==> config.mk <==
export PLATFORM = asap7
export DESIGN_NAME = upc_checkout_ctrl
export DESIGN_NICKNAME = d
export VERILOG_FILES = /design/src/rtl/upc_ctrl_pkg.sv /design/src/rtl/edge_det.sv /design/src/rtl/upc_checkout_ctrl.sv
export SDC_FILE = /design/constraint.sdc
export NUM_CORES = 1
export LEC_CHECK = 0
export BUFFER_PORTS_ARGS = -buffer_cell BUFx2_ASAP7_75t_R
export CORE_ASPECT_RATIO = 0.6
export CORE_MARGIN = 2
export CORE_UTILIZATION = 30
export CORNER = WC
export CTS_BUF_LIST = BUFx4_ASAP7_75t_R BUFx8_ASAP7_75t_R BUFx16f_ASAP7_75t_R
export DETAILED_ROUTE_END_ITERATION = 10
export GPL_TIMING_DRIVEN = 0
export PLACE_DENSITY = 0.6
export SLEW_MARGIN = 25
export SYNTH_ARGS = -nofsm -noshare
export SYNTH_HDL_FRONTEND = slang
export SYNTH_SLANG_ARGS = --single-unit
==> constraint.sdc <==
# times in ps, capacitances in fF
create_clock -name i_clk -period 320 [get_ports i_clk]
set_clock_uncertainty 5 [all_clocks]
set_input_delay 64 -clock i_clk [delete_from_list [all_inputs] [get_ports i_clk]]
set_output_delay 64 -clock i_clk [all_outputs]
set_load 2 [all_outputs]
==> src/rtl/upc_ctrl_pkg.sv <==
// ----------------------------------------------------------------------------
// upc_ctrl_pkg
// Shared type definitions for the UPC checkout sequencing controller.
//   state_t : controller FSM state encoding (IDLE, SETTLE, DECIDE, ALARM)
// ----------------------------------------------------------------------------
package upc_ctrl_pkg;

  typedef enum logic [1:0] {
    IDLE   = 2'd0,
    SETTLE = 2'd1,
    DECIDE = 2'd2,
    ALARM  = 2'd3
  } state_t;

  // Width of the settle-window counter; covers SETTLE_CYCLES up to 15.
  localparam int unsigned SETTLE_W = 4;

endpackage : upc_ctrl_pkg

==> src/rtl/edge_det.sv <==
// ----------------------------------------------------------------------------
// edge_det
// Rising-edge detector on an already-synchronized level input. The previous
// sample resets to 1 so that a level held high across reset release does not
// look like a fresh press.
// Ports:
//   i_clk     : system clock
//   i_reset_n : synchronous active-low reset
//   i_level   : synchronized level input
//   o_edge    : high for the cycle in which i_level rises
// ----------------------------------------------------------------------------
module edge_det (
  input  logic i_clk,
  input  logic i_reset_n,
  input  logic i_level,
  output logic o_edge
);

  logic r_prev;

  // Previous-sample register, updated every cycle.
  always_ff @(posedge i_clk) begin
    if (!i_reset_n) begin
      r_prev <= 1'b1;
    end else begin
      r_prev <= i_level;
    end
  end

  assign o_edge = i_level & ~r_prev;

endmodule : edge_det

==> src/rtl/upc_checkout_ctrl.sv <==
// ----------------------------------------------------------------------------
// upc_checkout_ctrl
// Turns scan / clear button presses into single checkout transactions for the
// combinational UPC checker: latches the item code, waits a settle window,
// samples the verdict, keeps saturating per-session tallies and holds a theft
// alarm until acknowledged.
// Ports:
//   i_clk, i_reset_n         : clock, synchronous active-low reset
//   i_scan_btn, i_clr_btn    : scan request / alarm acknowledge levels
//   i_new_sess               : clear tallies (IDLE only)
//   i_upc, i_mark            : item code and security mark from switches
//   i_discounted_in/i_stolen_in : verdict from the UPC checker
//   o_upc_q, o_mark_q        : latched item driven to checker and display
//   o_busy, o_alarm          : status (not IDLE / in ALARM)
//   o_last_disc              : verdict of the last accepted item
//   o_item_cnt, o_disc_cnt, o_stolen_cnt : saturating tallies
// ----------------------------------------------------------------------------
module upc_checkout_ctrl
  import upc_ctrl_pkg::*;
#(
  parameter int unsigned SETTLE_CYCLES = 2,
  parameter int unsigned CNT_W         = 4
) (
  input  logic             i_clk,
  input  logic             i_reset_n,
  input  logic             i_scan_btn,
  input  logic             i_clr_btn,
  input  logic             i_new_sess,
  input  logic [2:0]       i_upc,
  input  logic             i_mark,
  input  logic             i_discounted_in,
  input  logic             i_stolen_in,
  output logic [2:0]       o_upc_q,
  output logic             o_mark_q,
  output logic             o_busy,
  output logic             o_alarm,
  output logic             o_last_disc,
  output logic [CNT_W-1:0] o_item_cnt,
  output logic [CNT_W-1:0] o_disc_cnt,
  output logic [CNT_W-1:0] o_stolen_cnt
);

  localparam logic [SETTLE_W-1:0] SETTLE_LAST = SETTLE_W'(SETTLE_CYCLES - 1);
  localparam logic [SETTLE_W-1:0] SETTLE_ONE  = {{(SETTLE_W-1){1'b0}}, 1'b1};
  localparam logic [CNT_W-1:0]    CNT_ZERO    = {CNT_W{1'b0}};
  localparam logic [CNT_W-1:0]    CNT_ONE     = {{(CNT_W-1){1'b0}}, 1'b1};
  localparam logic [CNT_W-1:0]    CNT_MAX     = {CNT_W{1'b1}};

  // Tallies stick at full scale rather than wrapping.
  function automatic logic [CNT_W-1:0] sat_inc(input logic [CNT_W-1:0] v);
    return (v == CNT_MAX) ? v : (v + CNT_ONE);
  endfunction

  state_t              r_state,      w_state_nxt;
  logic [SETTLE_W-1:0] r_settle_cnt, w_settle_nxt;
  logic [2:0]          r_upc_q,      w_upc_nxt;
  logic                r_mark_q,     w_mark_nxt;
  logic                r_last_disc,  w_last_disc_nxt;
  logic [CNT_W-1:0]    r_item_cnt,   w_item_nxt;
  logic [CNT_W-1:0]    r_disc_cnt,   w_disc_nxt;
  logic [CNT_W-1:0]    r_stolen_cnt, w_stolen_nxt;
  logic                r_busy;
  logic                r_alarm;
  logic                w_scan_edge;
  logic                w_clr_edge;

  edge_det u_scan_edge (
    .i_clk     (i_clk),
    .i_reset_n (i_reset_n),
    .i_level   (i_scan_btn),
    .o_edge    (w_scan_edge)
  );

  edge_det u_clr_edge (
    .i_clk     (i_clk),
    .i_reset_n (i_reset_n),
    .i_level   (i_clr_btn),
    .o_edge    (w_clr_edge)
  );

  // Next-state and next-datapath logic; events not legal in a state are dropped.
  always_comb begin
    w_state_nxt     = r_state;
    w_settle_nxt    = r_settle_cnt;
    w_upc_nxt       = r_upc_q;
    w_mark_nxt      = r_mark_q;
    w_last_disc_nxt = r_last_disc;
    w_item_nxt      = r_item_cnt;
    w_disc_nxt      = r_disc_cnt;
    w_stolen_nxt    = r_stolen_cnt;
    case (r_state)
      IDLE: begin
        // A scan in the same cycle as new_sess takes priority.
        if (w_scan_edge) begin
          w_upc_nxt    = i_upc;
          w_mark_nxt   = i_mark;
          w_settle_nxt = {SETTLE_W{1'b0}};
          w_state_nxt  = SETTLE;
        end else if (i_new_sess) begin
          w_item_nxt      = CNT_ZERO;
          w_disc_nxt      = CNT_ZERO;
          w_stolen_nxt    = CNT_ZERO;
          w_last_disc_nxt = 1'b0;
        end else begin
          w_state_nxt = IDLE;
        end
      end
      SETTLE: begin
        w_settle_nxt = r_settle_cnt + SETTLE_ONE;
        if (r_settle_cnt == SETTLE_LAST) begin
          w_state_nxt = DECIDE;
        end else begin
          w_state_nxt = SETTLE;
        end
      end
      DECIDE: begin
        if (i_stolen_in) begin
          w_stolen_nxt = sat_inc(r_stolen_cnt);
          w_state_nxt  = ALARM;
        end else begin
          w_item_nxt      = sat_inc(r_item_cnt);
          w_last_disc_nxt = i_discounted_in;
          if (i_discounted_in) begin
            w_disc_nxt = sat_inc(r_disc_cnt);
          end else begin
            w_disc_nxt = r_disc_cnt;
          end
          w_state_nxt = IDLE;
        end
      end
      ALARM: begin
        if (w_clr_edge) begin
          w_state_nxt = IDLE;
        end else begin
          w_state_nxt = ALARM;
        end
      end
      default: begin
        w_state_nxt = IDLE;
      end
    endcase
  end

  // State and datapath registers; status flags are registered from next state.
  always_ff @(posedge i_clk) begin
    if (!i_reset_n) begin
      r_state      <= IDLE;
      r_settle_cnt <= {SETTLE_W{1'b0}};
      r_upc_q      <= 3'b000;
      r_mark_q     <= 1'b0;
      r_last_disc  <= 1'b0;
      r_item_cnt   <= CNT_ZERO;
      r_disc_cnt   <= CNT_ZERO;
      r_stolen_cnt <= CNT_ZERO;
      r_busy       <= 1'b0;
      r_alarm      <= 1'b0;
    end else begin
      r_state      <= w_state_nxt;
      r_settle_cnt <= w_settle_nxt;
      r_upc_q      <= w_upc_nxt;
      r_mark_q     <= w_mark_nxt;
      r_last_disc  <= w_last_disc_nxt;
      r_item_cnt   <= w_item_nxt;
      r_disc_cnt   <= w_disc_nxt;
      r_stolen_cnt <= w_stolen_nxt;
      r_busy       <= (w_state_nxt != IDLE);
      r_alarm      <= (w_state_nxt == ALARM);
    end
  end

  assign o_upc_q      = r_upc_q;
  assign o_mark_q     = r_mark_q;
  assign o_busy       = r_busy;
  assign o_alarm      = r_alarm;
  assign o_last_disc  = r_last_disc;
  assign o_item_cnt   = r_item_cnt;
  assign o_disc_cnt   = r_disc_cnt;
  assign o_stolen_cnt = r_stolen_cnt;

endmodule : upc_checkout_ctrl

==> impl_metrics.ini, run 1 <==
[outcome]
outcome = complete, but fails checks
violations = setup timing

[synthesis]
synthFlopType = DFFHQNx1
synth_area_leaders = DFFHQNx1, AO21x1, INVx1, AND4x1, BUFx2
ys_seq_elements = 27
synth_top_area_share_pct = 39.5
synth.most_common_cell = DFFHQNx1
avgSynthCellArea_um2 = 0.122
yosys.area.top_type = DFFHQNx1
synthArstFlopShare_pct = 0
ys_types = 26
syn_area_um2 = 19.9
synth-seq-area-share_pct = 39.5
syn-num-nets = 175
ys_warn_count = 1
synthTopCellsByCount = DFFHQNx1, INVx1, AO21x1
syn_inst = 164

[sta]
finalSetupViolCount = 19
rsz0062_at_grt = yes
fmax_mhz = 2950
min_period_ps = 339
hold_viol = 0
fin_crit_sh_pct = 106
tightest_slew_ps = 72.5
slew_headroom_pct = 77.3
maxSlewViolCount = 0
fin_ws_ps = -19.3

[placement]
hpwlAfterDp_um = 315
dpl_cell_area_um2 = 23.4
pre_cts_ws_ps = -62.1
gp_congestion = 0.507
numPortBuffers = 29

[floorplan]
start_util_pct = 32.2
fp.coreArea_um2 = 61.9
die_height_um = 10.3
num_io_pins = 30
die_x_um = 14.5
num_rows = 22
die-area_um2 = 150

[global_route]
use_m4_pct = 2.31
grt_max_degree = 17
overflow = 0
grt_pass1_vias = 1486
grt_pass1_wl_um = 703
grt.total_usage_pct = 3.60
busiest_layer = M2
use_m2_pct = 8.82
use_m3_pct = 5.68

[setup_path]
reg2reg_slack_ps = -19
cp_data_arrival_time_ps = 402
critPathCapture = r_settle_cnt[3]$_SDFFE_PN0P_
max_stage_delay_ps = 110
r2r-start = r_state[0]$_SDFF_PN0_
cp_slowest_cell = DFFHQNx1
crit_path_frequent_cell = OR3x1
rr_endpoint = r_settle_cnt[3]$_SDFFE_PN0P_
criticalPathCategory = reg2reg
critPathLaunch = r_state[0]$_SDFF_PN0_
crit_path_end_kind = register
worstSetupStartpointType = register
ff2ff_path_depth = 5
cp_max_fo = 5
cp_cell_sequence = BUFx3, OR3x1, OR3x1, NOR2x1, OA21x2
worstPathRequired_ps = 383

[cells_and_area]
multi_input_area_um2 = 10.2
nFillCells = 342
final_area_um2 = 27.4
diodes = 0
drive_gt1_share_pct = 51.3
areaGrowthSynthToFinish_pct = 37.3
final_core_util_pct = 44.2
ff_latch_area_um2 = 7.87
nets = 242

[clock_tree]
cts_tree = done
numCtsBuffers = 3
clock_path_buffers = 2
insertion_delay_ps = 82
root_buffer = BUFx4
path_clk_slew_ps = 47
h-tree-depth = 1
cts-hold-fix-buffers = 0
numClockSinks = 27

[drt]
routed_via_density = 5.91
wl_per_cell_um = 1.66
first_pass_iters = 4
vias = 1619
drcViolationCount = 0
dr.first_iter.drc_count = 30
wl_um = 454
final_antenna_net_count = 0

[job]
cap_viol_max_count = 0

[power_and_ir_drop]
p_leak_uw = 0.419
irDropWorstVdd_mv = 3.08
powerDensity_mw_per_mm2 = 5840

[worst_hold_path]
min_path_type = in2reg
state kept, by name (all words and copies together) (netlist names), 2 cells and up:
register,cells
r_settle_cnt,4
o_item_cnt,4
r_state,2
o_upc_q,3
o_disc_cnt,4
o_stolen_cnt,4
critical path, delay by kind of cell, from the launching register on:
kind	cells	cell delay [ps]
AND/OR/NAND/NOR	3	131
flip-flops	1	110
buffers and inverters	1	47
AO/OA/AOI/OAI	1	32
kinds of logic (layout without fill, tap and decap cells):
family | Yosys count | after routing | synth area share [%]
simple gates | 63 | 63 | 30.0
compound gates | 35 | 35 | 18.6
flops | 27 | 27 | 39.5
xor+xnor | 1 | 1 | 0.877
buf+inv | 38 | 104 | 11.0
repair_timing:
item	4_1_cts	5_1_grt
endpoints found under the setup margin	27	30
setup buffers	28	10
gates resized for setup	18	17
endpoints found under the hold margin	0	0
pin swaps	21	21
through the flow:
stage               std cells  hold WS [ps]  TNS, ps  power (uW)
global route              274          9.44     -394         164
finish                    274          10.5     -203         160
floorplan                 164          75.4     -250        98.2
CTS                       265          10.1     -153         159
global placement          237          80.7     -658         103
detailed placement        237          80.0     -628         103
final cells by class:
cell class                      instances  share of cell area [%]
Clock buffer                            4                    2.29
Inverter                               26                    4.69
Multi-Input combinational cell         99                    37.3
Buffer                                  7                    2.45
Tap cell                               44                    4.69
Sequential cell                        27                    28.8
Timing Repair Buffer                   67                    19.8
placed cells by master, fill, tap and decap left out, types with 2 or more instances in the layout:
master | netlist | routed
AO21x1 | 13 | 13
NOR2x1 | 8 | 7
AOI211x1 | 2 | 2
AND2x4 | 2 | 3
OA21x2 | 7 | 7
BUFx4 | 0 | 3
AND5x1 | 3 | 3
INVx2 | 1 | 5
OR2x2 | 5 | 5
DFFHQNx1 | 27 | 27
INVx1 | 24 | 20
BUFx2 | 10 | 52
BUFx3 | 0 | 15
NAND2x1 | 8 | 6
AND2x2 | 8 | 7
AND3x1 | 8 | 7
AND4x1 | 10 | 10
OA211x2 | 6 | 6
NAND2x2 | 0 | 2
OR3x1 | 6 | 6
BUFx6f | 2 | 6
OAI21x1 | 2 | 2
AOI21x1 | 4 | 4
OR4x1 | 3 | 3
worst min path at each step:
stage,from,to,slack [ps],cells past startpoint
2_1_floorplan,i_scan_btn,u_scan_edge.r_prev$_SDFF_PN1_,75,1
3_3_place_gp,o_disc_cnt[3]$_SDFFE_PN0P_,o_disc_cnt[3]$_SDFFE_PN0P_,81,1
3_5_place_dp,o_disc_cnt[3]$_SDFFE_PN0P_,o_disc_cnt[3]$_SDFFE_PN0P_,80,1
4_1_cts,i_clr_btn,u_clr_edge.r_prev$_SDFF_PN1_,10,2
5_1_grt,i_clr_btn,u_clr_edge.r_prev$_SDFF_PN1_,9,2
6_report,i_clr_btn,u_clr_edge.r_prev$_SDFF_PN1_,11,2
layer usage:
layer / vias up / part of all wire, % / wire, um
M7: - / 0 / 0
M3: 76 / 40 / 181
M2: 849 / 48 / 217
M4: 17 / 9.0 / 41
M1: 677 / - / -
M6: 0 / 0 / 0
M5: 0 / 3.1 / 14
where the power goes:
group          leakage [uW]  internal (uW)  total (uW)  switching (uW)
clock                0.0120           29.8        55.8            26.0
combinational         0.336           12.0        22.9            10.5
sequential           0.0703           79.9        81.2            1.15
No activity file was read; power rests on OpenSTA's default activity.
==> run 2: changes to the inputs <==
--- a/config.mk
+++ b/config.mk
@@ -5,6 +5,7 @@
 export SDC_FILE = /design/constraint.sdc
 export NUM_CORES = 1
 export LEC_CHECK = 0
+export ABC_AREA = 1
 export BUFFER_PORTS_ARGS = -buffer_cell BUFx2_ASAP7_75t_R
 export CORE_ASPECT_RATIO = 0.6
 export CORE_MARGIN = 2
@@ -13,7 +14,7 @@
 export CTS_BUF_LIST = BUFx4_ASAP7_75t_R BUFx8_ASAP7_75t_R BUFx16f_ASAP7_75t_R
 export DETAILED_ROUTE_END_ITERATION = 10
 export GPL_TIMING_DRIVEN = 0
-export PLACE_DENSITY = 0.6
+export PLACE_DENSITY = 0.59
 export SLEW_MARGIN = 25
 export SYNTH_ARGS = -nofsm -noshare
 export SYNTH_HDL_FRONTEND = slang
==> run 2 against run 1 <==
The flow still finishes with violations (setup timing). Final cell count increased by 5.1%. Register-to-register slack got worse by 5 ps. Worst hold slack got worse by 1.6 ps. Setup slack got worse by 5.2 ps. Sequential power about the same. Synthesized cell count rose by 9.8%.
==> impl_metrics.ini, run 2 <==
[drt]
vias = 1723
wl_per_cell_um = 1.64
m4RoutedLength_um = 30
drcViolationCount = 0
first_pass_iters = 2
wl_m3_um = 185
routed_via_density = 5.98
wl_um = 471
final_antenna_net_count = 0
dr.first_iter.drc_count = 38
wl_m2_um = 230

[synthesis]
synthTopCellsByCount = INVx1, DFFHQNx1, AOI21x1, NAND2x1, OA21x2
yosys.area_share.simple_pct = 29.4
syn_inst = 180
syn-num-nets = 191
avgSynthCellArea_um2 = 0.125
synthArstFlopShare_pct = 0
yosys.area.top_type = DFFHQNx1
ys_seq_elements = 27
ys_types = 23
syn_area_um2 = 22.5
synthFlopType = DFFHQNx1
synth_area_leaders = DFFHQNx1, AOI21x1, NAND3x1, OA21x2, NAND2x1
synth.most_common_cell = INVx1
synth-seq-area-share_pct = 35.0
ys_warn_count = 1
synth_comb_area_leader = simple AND/OR/NAND/NOR gates
synth_top_area_share_pct = 35.0
synthAdderAreaFrac_pct = 0
synth_compound_area_share_pct = 26.8
synth_xor_area_share_pct = 0

[cells_and_area]
diodes = 0
ff_latch_area_um2 = 7.89
nets = 252
layout_commonest_cell = BUFx2
final_cell_mix = BUFx2, DFFHQNx1, AOI21x1
drive_gt1_share_pct = 47.9
multi_input_area_um2 = 12.9
nFillCells = 364
areaGrowthSynthToFinish_pct = 30.0

[clock_tree]
clock_path_buffers = 2
insertion_delay_ps = 80
root_buffer = BUFx4
h-tree-depth = 1
cts_tree = done
path_clk_slew_ps = 44
numCtsBuffers = 3
numClockSinks = 27

[setup_path]
worstSetupStartpointType = register
criticalPathCategory = reg2reg
worstPathRequired_ps = 373
cp_data_arrival_time_ps = 398
crit_path_end_kind = register
cp_max_fo = 4

[outcome]
outcome = complete, but fails checks
violations = setup timing

[placement]
hpwlAfterDp_um = 349
pre_cts_ws_ps = -74.9
gp_congestion = 0.527
numPortBuffers = 28

[sta]
maxSlewViolCount = 0
fin_ws_ps = -24.5
fmax_mhz = 2900
slew_headroom_pct = 67.9
min_period_ps = 344
tightest_slew_ps = 103
fin_crit_sh_pct = 108
rsz0062_at_grt = yes
hold_viol = 0
finalSetupViolCount = 18

[power_and_ir_drop]
powerDensity_mw_per_mm2 = 4960
p_leak_uw = 0.412
irDropWorstVdd_mv = 2.15
total_power_uw = 145

[floorplan]
start_util_pct = 31.2
die-area_um2 = 163
fp.coreArea_um2 = 72.1
num_rows = 24
die_x_um = 15.2
num_io_pins = 30
die_height_um = 10.7

[job]
cap_viol_max_count = 0

[global_route]
grt.total_usage_pct = 3.61
grt_max_degree = 15
overflow = 0
grt_pass1_wl_um = 755
grt_pass1_vias = 1514

[worst_hold_path]
min_path_type = in2reg
[run 2: changes by cell type in the layout (fill, tap and decap cells not counted), moves of 9 or more]
cell     before  now
AND4x1       10    0
AOI21x1       4   18
NAND2x1       6   16
NAND3x1       1   10
OA21x2        7   16
OAI21x1       2   11
[run 2: final timing paths]
path | from | endpoint | slack [ps] | cells after the start
setup / recovery | r_state[1]$_SDFF_PN0_ | o_stolen_cnt[2]$_SDFFE_PN0P_ | -24 | 7
hold reg to reg | o_stolen_cnt[3]$_SDFFE_PN0P_ | o_stolen_cnt[3]$_SDFFE_PN0P_ | 80 | 1
setup reg to reg | r_state[1]$_SDFF_PN0_ | o_stolen_cnt[2]$_SDFFE_PN0P_ | -24 | 7
hold / removal | i_upc[0] | o_upc_q[0]$_SDFFE_PN0P_ | 9 | 2
[run 2: worst max-delay path: stages, from the launching register on]
cell      delay, ps
DFFHQNx2        122
NAND2x2          35
NOR2x2           33
NOR2x2           35
OAI21x1          30
INVx2            25
NAND2x1          17
AOI21x1          18
[run 2: stage by stage]
step	instance area (um2)	setup TNS [ps]	hold slack [ps]	util (%)	std cells
final	29.3	-272	8.89	40.6	288
after global routing	29.3	-463	6.73	40.6	288
after CTS	28.7	-244	10.2	39.8	282
after detailed placement	26.1	-1184	75.5	36.2	256
after global placement	26.1	-1255	73.1	36.2	256
after floorplan	22.7	-559	71.3	-	180
[run 2: timing repair]
item | 4_1_cts | 5_1_grt
gates resized for setup | 18 | 7
hold buffers | 0 | 0
endpoints found under the setup margin | 34 | 26
cloned | 0 | 0
setup buffers | 23 | 6
pin swaps | 9 | 8
[run 2: final cells by class]
| cell class | count | share of cell area, % |
|---|---|---|
| Multi-Input combinational cell | 114 | 44.1 |
| Sequential cell | 27 | 27.0 |
| Timing Repair Buffer | 56 | 14.8 |
| Inverter | 34 | 6.23 |
| Tap cell | 48 | 4.78 |
| Buffer | 5 | 1.74 |
| Clock buffer | 4 | 1.40 |
[run 2: routing by layer]
metal	global-route usage, %	vias to the layer above	share of wire, %
M1	-	693	-
M2	9.46	939	49
M3	5.87	72	39
M4	1.07	19	6.4
M5	1.19	0	5.1
M6	0	0	0
M7	0	-	0
[run 2: cells by family after synthesis]
family,Yosys count
buf+inv,39
simple gates,60
compound gates,54
flops,27
[run 2: power breakdown]
part | switching [uW] | internal [uW]
Clock | 23.6 | 17.7
Sequential | 0.958 | 80.2
Combinational | 13.4 | 8.71
==> run 3: changes to the inputs <==
--- a/config.mk
+++ b/config.mk
@@ -7,11 +7,9 @@
 export LEC_CHECK = 0
 export ABC_AREA = 1
 export BUFFER_PORTS_ARGS = -buffer_cell BUFx2_ASAP7_75t_R
-export CORE_ASPECT_RATIO = 0.6
 export CORE_MARGIN = 2
 export CORE_UTILIZATION = 30
 export CORNER = WC
-export CTS_BUF_LIST = BUFx4_ASAP7_75t_R BUFx8_ASAP7_75t_R BUFx16f_ASAP7_75t_R
 export DETAILED_ROUTE_END_ITERATION = 10
 export GPL_TIMING_DRIVEN = 0
 export PLACE_DENSITY = 0.59
==> run 3 against run 2 <==
The flow still finishes with violations (setup timing). Core utilization rose by 1.3 points. Clock power fell by 21%. Sequential cell count did not move. Sequential power barely moved. Global-route usage fell by 0.22 points. Final cell count rose by 7.6%. Maximum frequency rose by 1.5%. Count of clock-buffer cells in the layout did not move. Largest power group unchanged. Die area fell by 1.4%.
==> impl_metrics.ini, run 3 (synthesis results as in run 2) <==
[drt]
wl_per_cell_um = 1.40
routed_via_density = 5.32
wl_um = 435
first_pass_iters = 2
dr.first_iter.drc_count = 22
vias = 1648
final_antenna_net_count = 0
drcViolationCount = 0

[sta]
fin_setup_tns_ps = -196
maxSlewViolCount = 0
hold_viol = 0
finalSetupViolCount = 15
slew_headroom_pct = 68.4
fmax_mhz = 2950
tightest_slew_ps = 101
fin_hold_ws_ps = 9.05
fin_crit_sh_pct = 106
fin_ws_ps = -19.5
min_period_ps = 339
rsz0062_at_grt = yes

[clock_tree]
cts_tree = done
insertion_delay_ps = 77
h-tree-depth = 1
root_buffer = BUFx2
clock_path_buffers = 2
numClockSinks = 27
numCtsBuffers = 3
path_clk_slew_ps = 66

[power_and_ir_drop]
irDropWorstVdd_mv = 1.75
clkPwrFrac_pct = 23.9
p_leak_uw = 0.420
switching_share_pct = 26.9
p_seq_share_pct = 59.7
power.net_switching_uw = 36.7
internal-power_uw = 99.2
powerDensity_mw_per_mm2 = 4530
comb_power_share_pct = 16.5

[floorplan]
start_util_pct = 31.3
die_height_um = 12.7
num_io_pins = 30
num_rows = 31
fp.coreArea_um2 = 71.9
die-area_um2 = 160
die_x_um = 12.7

[setup_path]
r2r-start = r_state[1]$_SDFF_PN0_
path_depth = 7
worstPathRequired_ps = 371
cp_cell_sequence = NAND2x2, NOR2x2, NOR2x2, OAI21x1, INVx2, NAND2x1, AOI21x1
max_stage_delay_ps = 125
critPathCapture = o_stolen_cnt[2]$_SDFFE_PN0P_
crit_path_frequent_cell = NOR2x2
rr_endpoint = o_stolen_cnt[2]$_SDFFE_PN0P_
cp_slowest_cell = DFFHQNx2
ff2ff_path_depth = 7
critPathLaunch = r_state[1]$_SDFF_PN0_
criticalPathCategory = reg2reg
path_buf_inv = 1
cp_max_fo = 4
reg2reg_slack_ps = -19
cp_data_arrival_time_ps = 391
crit_path_end_kind = register
worstSetupStartpointType = register
critPathTopFamily = flip-flops

[placement]
gp_congestion = 0.518
hpwlAfterDp_um = 327
numPortBuffers = 28

[global_route]
grt_max_degree = 15
grt_pass1_wl_um = 723
grt_pass1_vias = 1579
overflow = 0
grt.total_usage_pct = 3.39

[cells_and_area]
layout_commonest_cell = BUFx2
final_cell_mix = BUFx2, DFFHQNx1, INVx1, AOI21x1, OA21x2
nets = 260
areaGrowthSynthToFinish_pct = 33.7
nFillCells = 395
final_core_util_pct = 41.9
diodes = 0
drive_gt1_share_pct = 49.6

[outcome]
outcome = complete, but fails checks
violations = setup timing

[worst_hold_path]
min_path_type = in2reg

[job]
cap_viol_max_count = 0
## run 3: cell count changes in the layout (fill, tap and decap cells not counted)
cell,previous run,this run
BUFx2,50,63
BUFx4,4,0
BUFx6f,4,3
INVx1,17,18
INVx2,13,12
NAND2x1,16,15
NAND2x2,4,5
## run 3: power groups by stage
stage	registers, uW	clock network, uW	logic [uW]
after global placement	84.6	0	20.3
after floorplan	84.5	0	15.9
after CTS	81.4	34.0	21.6
after global routing	81.5	35.9	23.7
after detailed placement	84.6	0	20.3
final	81.3	32.6	22.4
## run 3: metrics by stage
step	instances	worst slack [ps]	cell area [um2]	power [uW]
finish	310	-19.5	30.1	136
global route	310	-32.7	30.1	141
CTS	297	-23.2	28.9	137
detailed placement	270	-70.5	26.5	105
global placement	270	-69.8	26.5	105
floorplan	180	-45.2	22.7	100
## run 3: metal layers
layer	GRT usage [%]	vias up	routed length, um
M3	6.78	47	222
M4	1.49	23	25
M6	0	0	0
M7	0	-	0
M1	-	709	-
M5	0.975	0	17
M2	7.22	869	170
## run 3: area by class of cell
cell class                      count  area, um2  share of cell area [%]
Buffer                              5      0.452                    1.50
Clock buffer                        4      0.292                   0.969
Inverter                           34       1.81                    6.00
Multi-Input combinational cell    114       13.0                    43.1
Sequential cell                    27       7.89                    26.2
Tap cell                           62       1.81                    6.00
Timing Repair Buffer               64       4.90                    16.3
## run 3: what timing repair did
action,CTS,global route
pin swaps,10,7
hold buffers,0,2
gates resized for setup,17,6
endpoints found under the hold margin,0,2
endpoints found under the setup margin,35,28
setup buffers,23,11
## run 3: worst min-delay path by stage
stage / cells after the start / start / end
6_report: 2 / i_mark / o_mark_q$_SDFFE_PN0P_
5_1_grt: 2 / i_mark / o_mark_q$_SDFFE_PN0P_
4_1_cts: 2 / i_upc[2] / o_upc_q[2]$_SDFFE_PN0P_
3_5_place_dp: 1 / o_stolen_cnt[3]$_SDFFE_PN0P_ / o_stolen_cnt[3]$_SDFFE_PN0P_
3_3_place_gp: 1 / o_stolen_cnt[3]$_SDFFE_PN0P_ / o_stolen_cnt[3]$_SDFFE_PN0P_
2_1_floorplan: 1 / o_stolen_cnt[3]$_SDFFE_PN0P_ / o_stolen_cnt[3]$_SDFFE_PN0P_
## run 3: worst reg2reg max path: stages, from the launching register on
cell      delay (ps)
DFFHQNx2         125
NAND2x2           35
NOR2x2            33
NOR2x2            35
OAI21x1           30
INVx2             24
NAND2x1           18
AOI21x1           18
